### src/rtl/mux81_arb.sv
// Round-robin owner arbiter driving the select of a shared 8:1 mux.
// Optional owner timeout: define MUX81_ARB_PREEMPT_EN.
module mux81_arb #(
   parameter int MAX_HOLD = 16
) (
   input  logic       clk,
   input  logic       rst_n,
   input  logic [7:0] req,
   output logic [7:0] gnt,
   output logic [2:0] sel,
   output logic       busy
);

   typedef enum logic {
      IDLE,
      OWN
   } state_t;

   state_t     state;
   state_t     state_n;
   logic [2:0] ptr;
   logic [2:0] ptr_n;
   logic [2:0] win;
   logic [2:0] idx;
   logic [7:0] gnt_n;
   logic [2:0] sel_n;
   logic       rel;

   if (MAX_HOLD < 2 || MAX_HOLD > 256) begin : g_bad_hold
      $error("mux81_arb: MAX_HOLD out of range");
   end

   // Scan downward so the lowest offset from ptr is kept last.
   always_comb begin
      win = '0;
      idx = '0;
      for (int i = 7; i >= 0; i--) begin
         idx = ptr + 3'(i);
         if (req[idx]) win = idx;
      end
   end

`ifdef MUX81_ARB_PREEMPT_EN
   localparam int CW = (MAX_HOLD > 2) ? $clog2(MAX_HOLD) : 1;
   localparam logic [CW-1:0] CMAX = CW'(MAX_HOLD - 1);

   logic [CW-1:0] cnt;
   logic [CW-1:0] cnt_n;
   logic          expired;

   assign expired = (cnt == CMAX) && (|(req & ~gnt));
   assign rel     = !req[sel] || expired;

   always_comb begin
      cnt_n = cnt;
      if (state == IDLE) begin
         cnt_n = '0;
      end else if (!rel && cnt != CMAX) begin
         cnt_n = cnt + CW'(1);
      end
   end

   always_ff @(posedge clk or negedge rst_n) begin
      if (!rst_n) begin
         cnt <= '0;
      end else begin
         cnt <= cnt_n;
      end
   end
`else
   assign rel = !req[sel];
`endif

   always_comb begin
      state_n = state;
      gnt_n   = gnt;
      sel_n   = sel;
      ptr_n   = ptr;
      unique case (state)
         IDLE: begin
            if (|req) begin
               state_n = OWN;
               gnt_n   = 8'd1 << win;
               sel_n   = win;
            end
         end
         OWN: begin
            if (rel) begin
               state_n = IDLE;
               gnt_n   = '0;
               ptr_n   = sel + 3'd1;
            end
         end
         default: begin
            state_n = IDLE;
            gnt_n   = '0;
         end
      endcase
   end

   always_ff @(posedge clk or negedge rst_n) begin
      if (!rst_n) begin
         state <= IDLE;
         gnt   <= '0;
         sel   <= '0;
         ptr   <= '0;
      end else begin
         state <= state_n;
         gnt   <= gnt_n;
         sel   <= sel_n;
         ptr   <= ptr_n;
      end
   end

   assign busy = |gnt;

endmodule

### config.mk
export PLATFORM = ihp-sg13g2
export DESIGN_NAME = mux81_arb
export DESIGN_NICKNAME = d
export VERILOG_FILES = /design/src/rtl/mux81_arb.sv
export SDC_FILE = /design/constraint.sdc
export NUM_CORES = 1
export LEC_CHECK = 0
export BUFFER_PORTS_ARGS = -buffer_cell sg13g2_buf_2
export CAP_MARGIN = 0
export CORE_UTILIZATION = 55
export CTS_CLUSTER_SIZE = 7
export DETAILED_ROUTE_END_ITERATION = 7
export GPL_ROUTABILITY_DRIVEN = 1
export PLACE_DENSITY = 0.77
export RECOVER_POWER = 100
export SYNTH_ARGS = -nofsm -noshare
export SYNTH_HDL_FRONTEND = slang
export SYNTH_SLANG_ARGS = --single-unit
### constraint.sdc
create_clock -name clk -period 2 [get_ports clk]
set_clock_uncertainty 0.05 [all_clocks]
set_input_delay 0.2 -clock clk [delete_from_list [all_inputs] [get_ports clk]]
set_output_delay 0.2 -clock clk [all_outputs]
set_load 0.05 [all_outputs]
-- After elaboration in Yosys (flattened, before gate mapping)
Cells that the tools add are included.
- bits in registers: 15
- input port bits: 10
- output and inout port bits: 12
- word-level logic and storage cells: 63
- add/subtract/negate cells: 8
- $lt $le $gt $ge: 9
- eq/ne operators: 2
- shifts and indexed selects: 1
- mux-type cells: 32
- bitwise gates (word level): 2
- reductions and logical operators: 5
- operators by type and width (operator ; number):
    $lt A3 B4 Y1 const B ; 9
    $bmux W1 S3 ; 9
    $mux W3 ; 8
    $mux W8 ; 2
    $pmux W8 S2 ; 1
    $reduce_or A8 Y1 ; 2
    $add A3 B3 Y3 const B ; 4
    $mux W1 ; 11
    $shl A1 B3 Y8 const A ; 1
    $add A3 B1 Y3 const B ; 2
    $add A3 B2 Y3 const B ; 2
    $reduce_and A2 Y1 ; 3
    $ne A2 B2 Y1 const B ; 2
    $not A1 Y1 ; 2
    $pmux W1 S2 ; 1

-- Depth between registers and ports, before layout
Gate-level depths: netlist of run 1.
- depth in word-level cells: 14
- gate-level depth with buffers: 10

-- Worst setup path before layout of run 1
Ideal clock, no wire load.
- path kind: register -> register
- start point: register ptr[1]
- end point: register gnt[2]
- arrival: 1.244 ns
- data required time: 1.828 ns
- setup slack: 0.584 ns
- stages on the path, launching flop included: 11
- buffers on the path: 3
- clock period less this slack: 1.416 ns
- path through: dfrbpq_1 -> buf_8 -> buf_16 -> buf_16 -> xor2_1 -> a221oi_1 -> a21oi_1 -> a21o_1 -> a221oi_1 -> or2_2 -> o21ai_1
- longest elaborated chain between the ends: 14
- elaborated cells on any way between the ends: 34
- those cells by class: add/sub (7); shift (1); mux (26)
- ends and longest elaborated chain (item ; RTL line ; source):
    start: declaration ; 21 ; logic [2:0] ptr;
    start signal: assignment ; 111 ; ptr <= ptr_n;
    $add A3 B3 Y3 ; 38 ; idx = ptr + 3'(i);
    $bmux W1 S3 ; 39 ; if (req[idx]) win = idx;
    $mux W1 (implied by the code) ; 39 ;
    $mux W3 (7 in a row) ; 39 ;
    $mux W3 * ; 39 ;
    $shl A1 B3 Y8 * ; 83 ; gnt_n = 8'd1 << win;
    $mux W8 * ; 81 ; if (|req) begin
    $pmux W8 S2 * ; 79 ; unique case (state)
    end signal: assignment ; 109 ; gnt <= gnt_n;
    end: declaration ; 9 ; output logic [7:0] gnt,
Mark *: on every way between the ends. The rest lies on a longest branch, timed or not. The select of a mux whose other input is x is not followed.
A chain may end at the register's enable or synchronous reset.

-- Worst setup path after layout of run 1
- start point: register ptr[1]
- end point: register gnt[1]
Same word-level chain as after synthesis.

==> results of run 1 <==
logic make-up after synthesis:
family                    count (synthesis)
DFF                                      15
xor gates and xnor gates                  3
AOI/OAI and AO/OA                        49
and+or+nand+nor                          88
buffers and inverters                    30
muxes                                    26
power by group:
group	total, mW	internal [mW]	switching [mW]
logic	1.50	0.667	0.830
registers	0.671	0.575	0.0967
clock network	0.168	0.0930	0.0745
layer usage:
layer	wire length, µm	GRT usage [%]	share of wire (%)	vias up
Metal1	-	-	-	842
Metal2	3140	18.8	52	710
Metal3	2610	10.9	43	53
Metal4	268	0.441	4.5	0
Metal5	0	0	0	-
worst paths after layout:
path / depth (start not counted) / slack, ns / start / endpoint
setup / recovery: 9 / 0.19 / ptr[1] / gnt[1]
hold / removal: 2 / 0.25 / gnt[5] / gnt[5]
setup reg to reg: 9 / 0.19 / ptr[1] / gnt[1]
hold reg to reg: 2 / 0.25 / gnt[5] / gnt[5]
max in group asynchronous: 2 / 1.28 / rst_n / gnt[3]
min in group asynchronous: 1 / 0.30 / rst_n / gnt[7]
cell type report:
| cell class | count | area, µm² | share of cell area (%) |
|---|---|---|---|
| Clock buffer | 5 | 72.6 | 2.26 |
| Clock inverter | 1 | 5.44 | 0.170 |
| Inverter | 11 | 61.7 | 1.92 |
| Multi-Input combinational cell | 166 | 1980 | 61.9 |
| Sequential cell | 15 | 735 | 22.9 |
| Timing Repair Buffer | 46 | 348 | 10.9 |
cell usage in the layout (no fill, tap or decap), drive strengths merged, types with 2 or more instances in the layout:
cell,Yosys,final
or2,3,3
nand4,6,6
mux2,16,16
buf,19,51
or3,2,2
inv,11,12
nor3,3,3
o21ai,23,23
a22oi,2,2
nand2,29,29
and2,5,5
a21oi,12,12
a221oi,6,6
a21o,6,6
dfrbpq,15,15
nand3,3,3
nor2,14,14
mux4,10,10
nor4,4,4
nand2b,11,11
nor2b,5,5
xor2,2,2
and4,2,2
state kept, by name, summed over array words and instances (netlist names):
| name | count |
|---|---|
| state | 1 |
| gnt | 8 |
| sel | 3 |
| ptr | 3 |
worst reg2reg max path, stage by stage (launching register included):
cell and delay [ns]:
dfrbpq_1 0.32, buf_1 0.22, buf_1 0.15, and2_1 0.15, nand4_1 0.11, nand4_1 0.10, o21ai_1 0.09, a22oi_1 0.20
nand2b_1 0.16, o21ai_1 0.12
stage by stage:
step | instance area [µm²] | std cells | utilization, %
floorplan | 3060 | 211 | -
global placement | 3160 | 238 | 59.5
detailed placement | 3160 | 238 | 59.5
CTS | 3240 | 244 | 61.0
global route | 3210 | 244 | 60.4
finish | 3210 | 244 | 60.4
==> impl_metrics.toml, run 1 <==
[placed_design]
pre_cts_slack_ns = 0.234
port_buffers = 21
hpwlAfterDp_um = 4920
gp_congestion = 0.487

[setup_path]
cp-end-kind = "flop"
slowest_delay_ns = 0.32
crit_arrival_ns = 1.81
cp-start-kind = "flop"
critPathKind = "reg2reg"
cp_top_family = "simple AND/OR/NAND/NOR gates"
critical_path_buf_inv_count = 2
cp_cell_sequence = "buf_1 > buf_1 > and2_1 > nand4_1 > nand4_1 > o21ai_1 > a22oi_1 > nand2b_1 > o21ai_1"
crit_fanout = 7
critPathRequiredTime_ns = 2.00
cpMaxStageDelayCell = "dfrbpq_1"

[timing]
drv_fanout = 0
final.min_clock_period_ns = 1.81
max_slew_margin_pct = 85.6
fin_ws_ns = 0.189
hold_viol = 0
setup_violations = 0
fin_crit_sh_pct = 90.6
max_freq_mhz = 552
whs_ns = 0.253
tightest_slew_ns = 0.361
fin_setup_tns_ns = 0
slew_violations = 0
rsz0062_at_grt = "no"

[power_and_ir_drop]
peakVddDrop_v = 0.00391
p_total_mw = 2.34
power_density_nw_per_um2 = 728
p_leak_nw = 144

[clock_network]
cts_buffers = 5
h-tree-depth = 2
insertion_delay_ns = 0.18
cts_tree = "built"
hold_buffers = 0
cts_sinks = 15
ctsLongestPathBuffers = 2
postCtsResizedCells = 0
cts_setup_buffers = 0
clock-root-buffer = "buf_4"
path_clk_slew_ns = 0.04

[floorplan]
die_area_um2 = 12000
core_um2 = 5310
fp.dieW_um = 110
ios = 22
tap_cells = 0
die_h_um = 110
rows = 19
initial_utilization_pct = 57.6

[routing]
ant_nets = 0
drt_pass1_iterations = 4
drc = 0
wl_per_cell_um = 24.7
via_per_inst = 6.58
drt-initial-drc-count = 135
vias = 1605
routed_wl_um = 6020

[grt]
grt_use_total_pct = 7.26
grt_max_degree = 9
grt.overflow.total = 0
first_global_vias = 1627
grt_pass1_wl_um = 10000
antenna_found_initial = 0

[logic_synthesis]
synthMuxAreaShare_pct = 22.0
mappedNetlistNets = 221
synth-seq-area-share_pct = 24.0
synth_compound_area_share_pct = 16.6
avgSynthCellArea_um2 = 14.5
synth_comb_area_leader = "simple AND/OR/NAND/NOR gates"
synthTopCellsByCount = "nand2_1 (28), o21ai_1 (23), mux2_1 (16)"
synth_xor_xnor_area_share_pct = 1.42
synth.most_common_cell = "nand2_1"
synth_area_leader_cell = "dfrbpq_1"
yosysWarnings = 1
synth_seq_cells = 15
syn_area_um2 = 3060
synth_top_cell_area_share_pct = 24.0
synthSimpleGateAreaFrac_pct = 25.1
syn_inst = 211
synthTopCellsByArea = "dfrbpq_1 (24%), mux4_1 (12%), mux2_1 (9.5%)"
synth_flop_cell = "dfrbpq_1"
ys_types = 33

[status]
status = "complete, no violations"

[flow_run]
cap_violations = 0

[cells_and_area]
nets = 255
n_fill_cell = 302
drive_above_1_share_pct = 6.56
area_growth_pct = 4.93
antenna_cells = 0

[min_path]
hold_path_class = "reg2reg"
No activity file was read; power rests on OpenSTA's default activity.
==> run 2, diff against run 1 <==
==> constraint.sdc (replaced) <==
create_clock -name clk -period 2 [get_ports clk]
set_clock_uncertainty 0.05 [all_clocks]
set_input_delay 0.4 -clock clk [delete_from_list [all_inputs] [get_ports clk]]
set_output_delay 0.4 -clock clk [all_outputs]
set_load 0.05 [all_outputs]
==> run 2 against run 1 <==
Fmax shrank 1.6%. Combinational power is essentially flat. Flip-flop and latch count did not move. Die area is the same. Sequential share of layout area is 0.17 points lower. Worst setup slack worse by 0.030 ns. Register-to-register slack got worse by 0.03 ns. Worst hold slack got worse by 0.0045 ns. Non-clock buffer count grew 3. Largest cell class unchanged. Design area grew 0.74%. Cell count up 1.2%.
==> impl_metrics.toml, run 2 (synthesis results as in run 1) <==
[clock_network]
h-tree-depth = 2
cts_buffers = 5
ctsLongestPathBuffers = 2
path_clk_slew_ns = 0.03
postCtsResizedCells = 0
cts_setup_buffers = 0
cts_tree = "built"
cts_sinks = 15
hold_buffers = 0
insertion_delay_ns = 0.18
clock-root-buffer = "buf_4"

[power_and_ir_drop]
swShare_pct = 42.6
power_density_nw_per_um2 = 724
p_sw_mw = 0.996
peakVddDrop_v = 0.00591
p_int_mw = 1.34
p_leak_nw = 146
p_clk_share_pct = 6.7
p_seq_share_pct = 28.5
comb_power_share_pct = 64.8

[placed_design]
port_buffers = 21
hpwlAfterDp_um = 4820
pre_cts_slack_ns = 0.157
gp_congestion = 0.506

[timing]
hold_viol = 0
max_freq_mhz = 543
fin_crit_sh_pct = 92.1
tightest_slew_ns = 0.324
max_slew_margin_pct = 87.1
final.min_clock_period_ns = 1.84
fin_setup_tns_ns = 0
setup_violations = 0
drv_fanout = 0
rsz0062_at_grt = "no"
fin_ws_ns = 0.159
slew_violations = 0

[setup_path]
reg2reg_depth = 9
cp-end-kind = "flop"
critPathRequiredTime_ns = 2.00
crit_arrival_ns = 1.84
ff2ff_setup_slack_ns = 0.16
critPathKind = "reg2reg"
r2r-end = "gnt[7]"
cp-start-kind = "flop"
r2r_start = "ptr[1]"
crit_fanout = 8

[grt]
grt_use_total_pct = 7.04
grt_pass1_wl_um = 9820
first_global_vias = 1630
antenna_found_initial = 0
grt_max_degree = 9
grt.overflow.total = 0

[cells_and_area]
largest_reg_flops = 8
area_growth_pct = 5.70
multi_input_area_um2 = 1980
nets = 258
drive_above_1_share_pct = 6.88
regArea_um2 = 735
top_register = "gnt"
antenna_cells = 0
reg_top3 = "gnt (8), ptr (3), sel (3)"
n_fill_cell = 289
mostFrequentLayoutCells = "buf_1 (40), nand2_1 (28), o21ai_1 (23)"
final_common_cell = "buf_1"

[floorplan]
rows = 19
ios = 22
die_area_um2 = 12000
initial_utilization_pct = 57.6
fp.dieW_um = 110
core_um2 = 5310
tap_cells = 0
die_h_um = 110

[min_path]
min_to = "gnt[1]"
worstHoldStart = "gnt[1]"
hold_depth = 2
hold_path_class = "reg2reg"

[flow_run]
cap_violations = 0

[routing]
wl_per_cell_um = 23.9
drc = 0
drt_pass1_iterations = 4
vias = 1658
ant_nets = 0
routed_wl_um = 5910
via_per_inst = 6.71
drt-initial-drc-count = 98

[status]
status = "complete, no violations"
-- run 2: changes by cell type in the layout (fill, tap and decap cells not counted) --
cell,change
buf_1,+2
buf_2,+1
-- run 2: routing by layer --
metal	track usage (%)	vias up	part of all wire, %	wire length [µm]
Metal5	0	-	0	0
Metal4	0	0	3.7	221
Metal3	11.3	64	45	2680
Metal2	17.6	743	51	3010
Metal1	-	851	-	-
-- run 2: through the flow --
step	cells	hold WS, ns	utilization, %	total power, mW	cell area [µm²]
final	247	0.248	60.9	2.34	3230
after global placement	241	0.235	60.0	2.17	3190
after floorplan	211	0.261	-	1.97	3060
after detailed placement	241	0.240	60.0	2.19	3190
after CTS	247	0.248	61.5	2.36	3260
after global routing	247	0.266	60.9	2.50	3230
-- run 2: worst max-delay path: stages (launching register included) --
cell      delay [ns]
dfrbpq_1        0.26
buf_1           0.20
buf_1           0.17
xor2_1          0.09
a221oi_1        0.22
a21oi_1         0.12
a21o_1          0.12
a221oi_1        0.24
nand2_2         0.13
o21ai_1         0.11
-- run 2: power by group through the flow --
stage	Clock [mW]	Sequential (mW)	Combinational, mW
after global routing	0.172	0.679	1.65
after global placement	0	0.671	1.50
after CTS	0.161	0.670	1.52
after floorplan	0	0.743	1.23
final	0.157	0.667	1.52
after detailed placement	0	0.672	1.52
-- run 2: worst max path at each step --
stage            from      to
6_report       ptr[1]  gnt[7]
5_1_grt        ptr[1]  gnt[0]
4_1_cts        ptr[2]  gnt[0]
3_5_place_dp   req[4]  gnt[4]
3_3_place_gp   req[4]  gnt[2]
2_1_floorplan  req[3]  gnt[0]
-- run 2: cell type report --
class,instances,share of cell area [%]
flip-flops and latches,15,22.7
clock buffers,5,2.25
inverters,11,1.91
multi-input cells,166,61.4
clock inverters,1,0.168
repair buffers,49,11.5
==> run 3, diff against run 2 <==
- CORE_UTILIZATION: 55 -> 54
- PLACE_DENSITY: 0.77 -> 0.78
- clock period: 2 -> 1.55 ns (I/O delays scaled with it)
==> run 3 against run 2 <==
Flip-flop and latch count unchanged. Critical path depth did not move. Count of clock-buffer cells in the layout stayed put. First-iteration DRC count rose by 54%. Combinational power up 53%. Register-to-register slack got worse by 0.14 ns. Via count is 10% higher. Critical endpoint is now gnt[5]. Routed wire length up 14%.
==> impl_metrics.toml, run 3 (synthesis results as in run 1) <==
[routing]
vias = 1832
via_per_inst = 6.34
drt_pass1_iterations = 5
drt-initial-drc-count = 151
wl_per_cell_um = 23.3
routed_wl_um = 6730
ant_nets = 0
drc = 0

[floorplan]
ios = 22
tap_cells = 0
rows = 19
die_area_um2 = 12200
core_um2 = 5380
fp.dieW_um = 110
die_h_um = 110
initial_utilization_pct = 56.8

[min_path]
hold_path_class = "reg2reg"
min_to = "gnt[0]"
hold_depth = 2
worstHoldStart = "gnt[0]"

[placed_design]
port_buffers = 21
gp_congestion = 0.494
pre_cts_slack_ns = -0.0863
hpwlAfterDp_um = 5290
place_area_um2 = 3550

[setup_path]
crit_arrival_ns = 1.53
r2r-end = "gnt[5]"
cp-end-kind = "flop"
r2r_start = "ptr[1]"
crit_fanout = 8
critPathKind = "reg2reg"
critPathRequiredTime_ns = 1.55
reg2reg_depth = 9
startpoint = "ptr[1]"
cp-start-kind = "flop"
ff2ff_setup_slack_ns = 0.01

[timing]
hold_viol = 0
slew_violations = 0
final.min_clock_period_ns = 1.54
drv_fanout = 0
max_freq_mhz = 651
tightest_slew_ns = 0.350
fin_crit_sh_pct = 99.1
max_slew_margin_pct = 86.1
rsz0062_at_grt = "yes"
fin_ws_ns = 0.0147
setup_violations = 0
fin_setup_tns_ns = 0

[flow_run]
cap_violations = 0

[cells_and_area]
fin_area_um2 = 3760
final_common_cell = "buf_1"
top_register = "gnt"
mostFrequentLayoutCells = "buf_1 (63), nand2_1 (28), o21ai_1 (23)"
reg_top3 = "gnt (8), ptr (3), sel (3)"
post-route-util_pct = 70.0
nets = 300
area_growth_pct = 23.1
antenna_cells = 0
drive_above_1_share_pct = 15.9
largest_reg_flops = 8

[clock_network]
cts_sinks = 15
clock-root-buffer = "buf_4"
ctsLongestPathBuffers = 2
h-tree-depth = 2
cts_buffers = 5
cts_tree = "built"
path_clk_slew_ns = 0.04
insertion_delay_ns = 0.18

[grt]
grt_pass1_wl_um = 10600
first_global_vias = 1726
antenna_found_initial = 0
grt.overflow.total = 0
grt_use_total_pct = 7.50
grt_max_degree = 9

[status]
status = "complete, no violations"

[power_and_ir_drop]
power_density_nw_per_um2 = 907
p_leak_nw = 125
peakVddDrop_v = 0.00338
-- run 3: cell type report --
type	count	area [µm²]
inverter	11	61.7
sequential	15	740
timing repair buffer	91	873
clock inverter	1	5.44
fill	272	1610
clock buffer	5	72.6
multi-input combinational	166	2010
-- run 3: through the flow --
step	hold WS [ns]	instances	total power, mW
2_1_floorplan	0.261	211	2.55
3_3_place_gp	0.237	274	3.00
3_5_place_dp	0.247	274	3.04
4_1_cts	0.259	281	3.28
5_1_grt	0.271	289	3.64
6_report	0.252	289	3.41
-- run 3: power breakdown --
group          internal (mW)  switching [mW]
Clock                  0.120          0.0904
Combinational           1.15            1.17
Sequential             0.750           0.130
Total                   2.02            1.39
-- run 3: what timing repair did --
| action | in CTS | in global routing |
|---|---|---|
| pin swaps | 2 | 12 |
| hold buffers | 0 | 0 |
| setup buffers | 1 | 8 |
| resized for setup | 5 | 16 |
| setup endpoints to repair | 10 | 11 |
| cloned | 0 | 0 |
-- run 3: worst max-delay path by stage --
| stage | endpoint | slack (ns) | depth (start not counted) |
|---|---|---|---|
| final | gnt[5] | 0.01 | 9 |
| after global routing | gnt[4] | -0.10 | 9 |
| after CTS | gnt[5] | 0.003 | 10 |
| after detailed placement | gnt[5] | -0.09 | 9 |
| after global placement | gnt[4] | -0.05 | 10 |
| after floorplan | gnt[0] | 0.04 | 8 |
-- run 3: worst max-delay path, stage by stage, from the launching register on --
cell and delay (ns):
dfrbpq_2 0.22, buf_8 0.10, mux4_1 0.27, buf_1 0.09, mux2_1 0.14, a21oi_2 0.08
o21ai_1 0.05, a22oi_1 0.17, nand2b_1 0.13, o21ai_1 0.11
-- run 3: layer usage --
metal / routed length, µm / GRT usage (%)
Metal2: 3730 / 21.2
Metal3: 2610 / 10.2
Metal4: 377 / 0.158
Metal5: 0 / 0
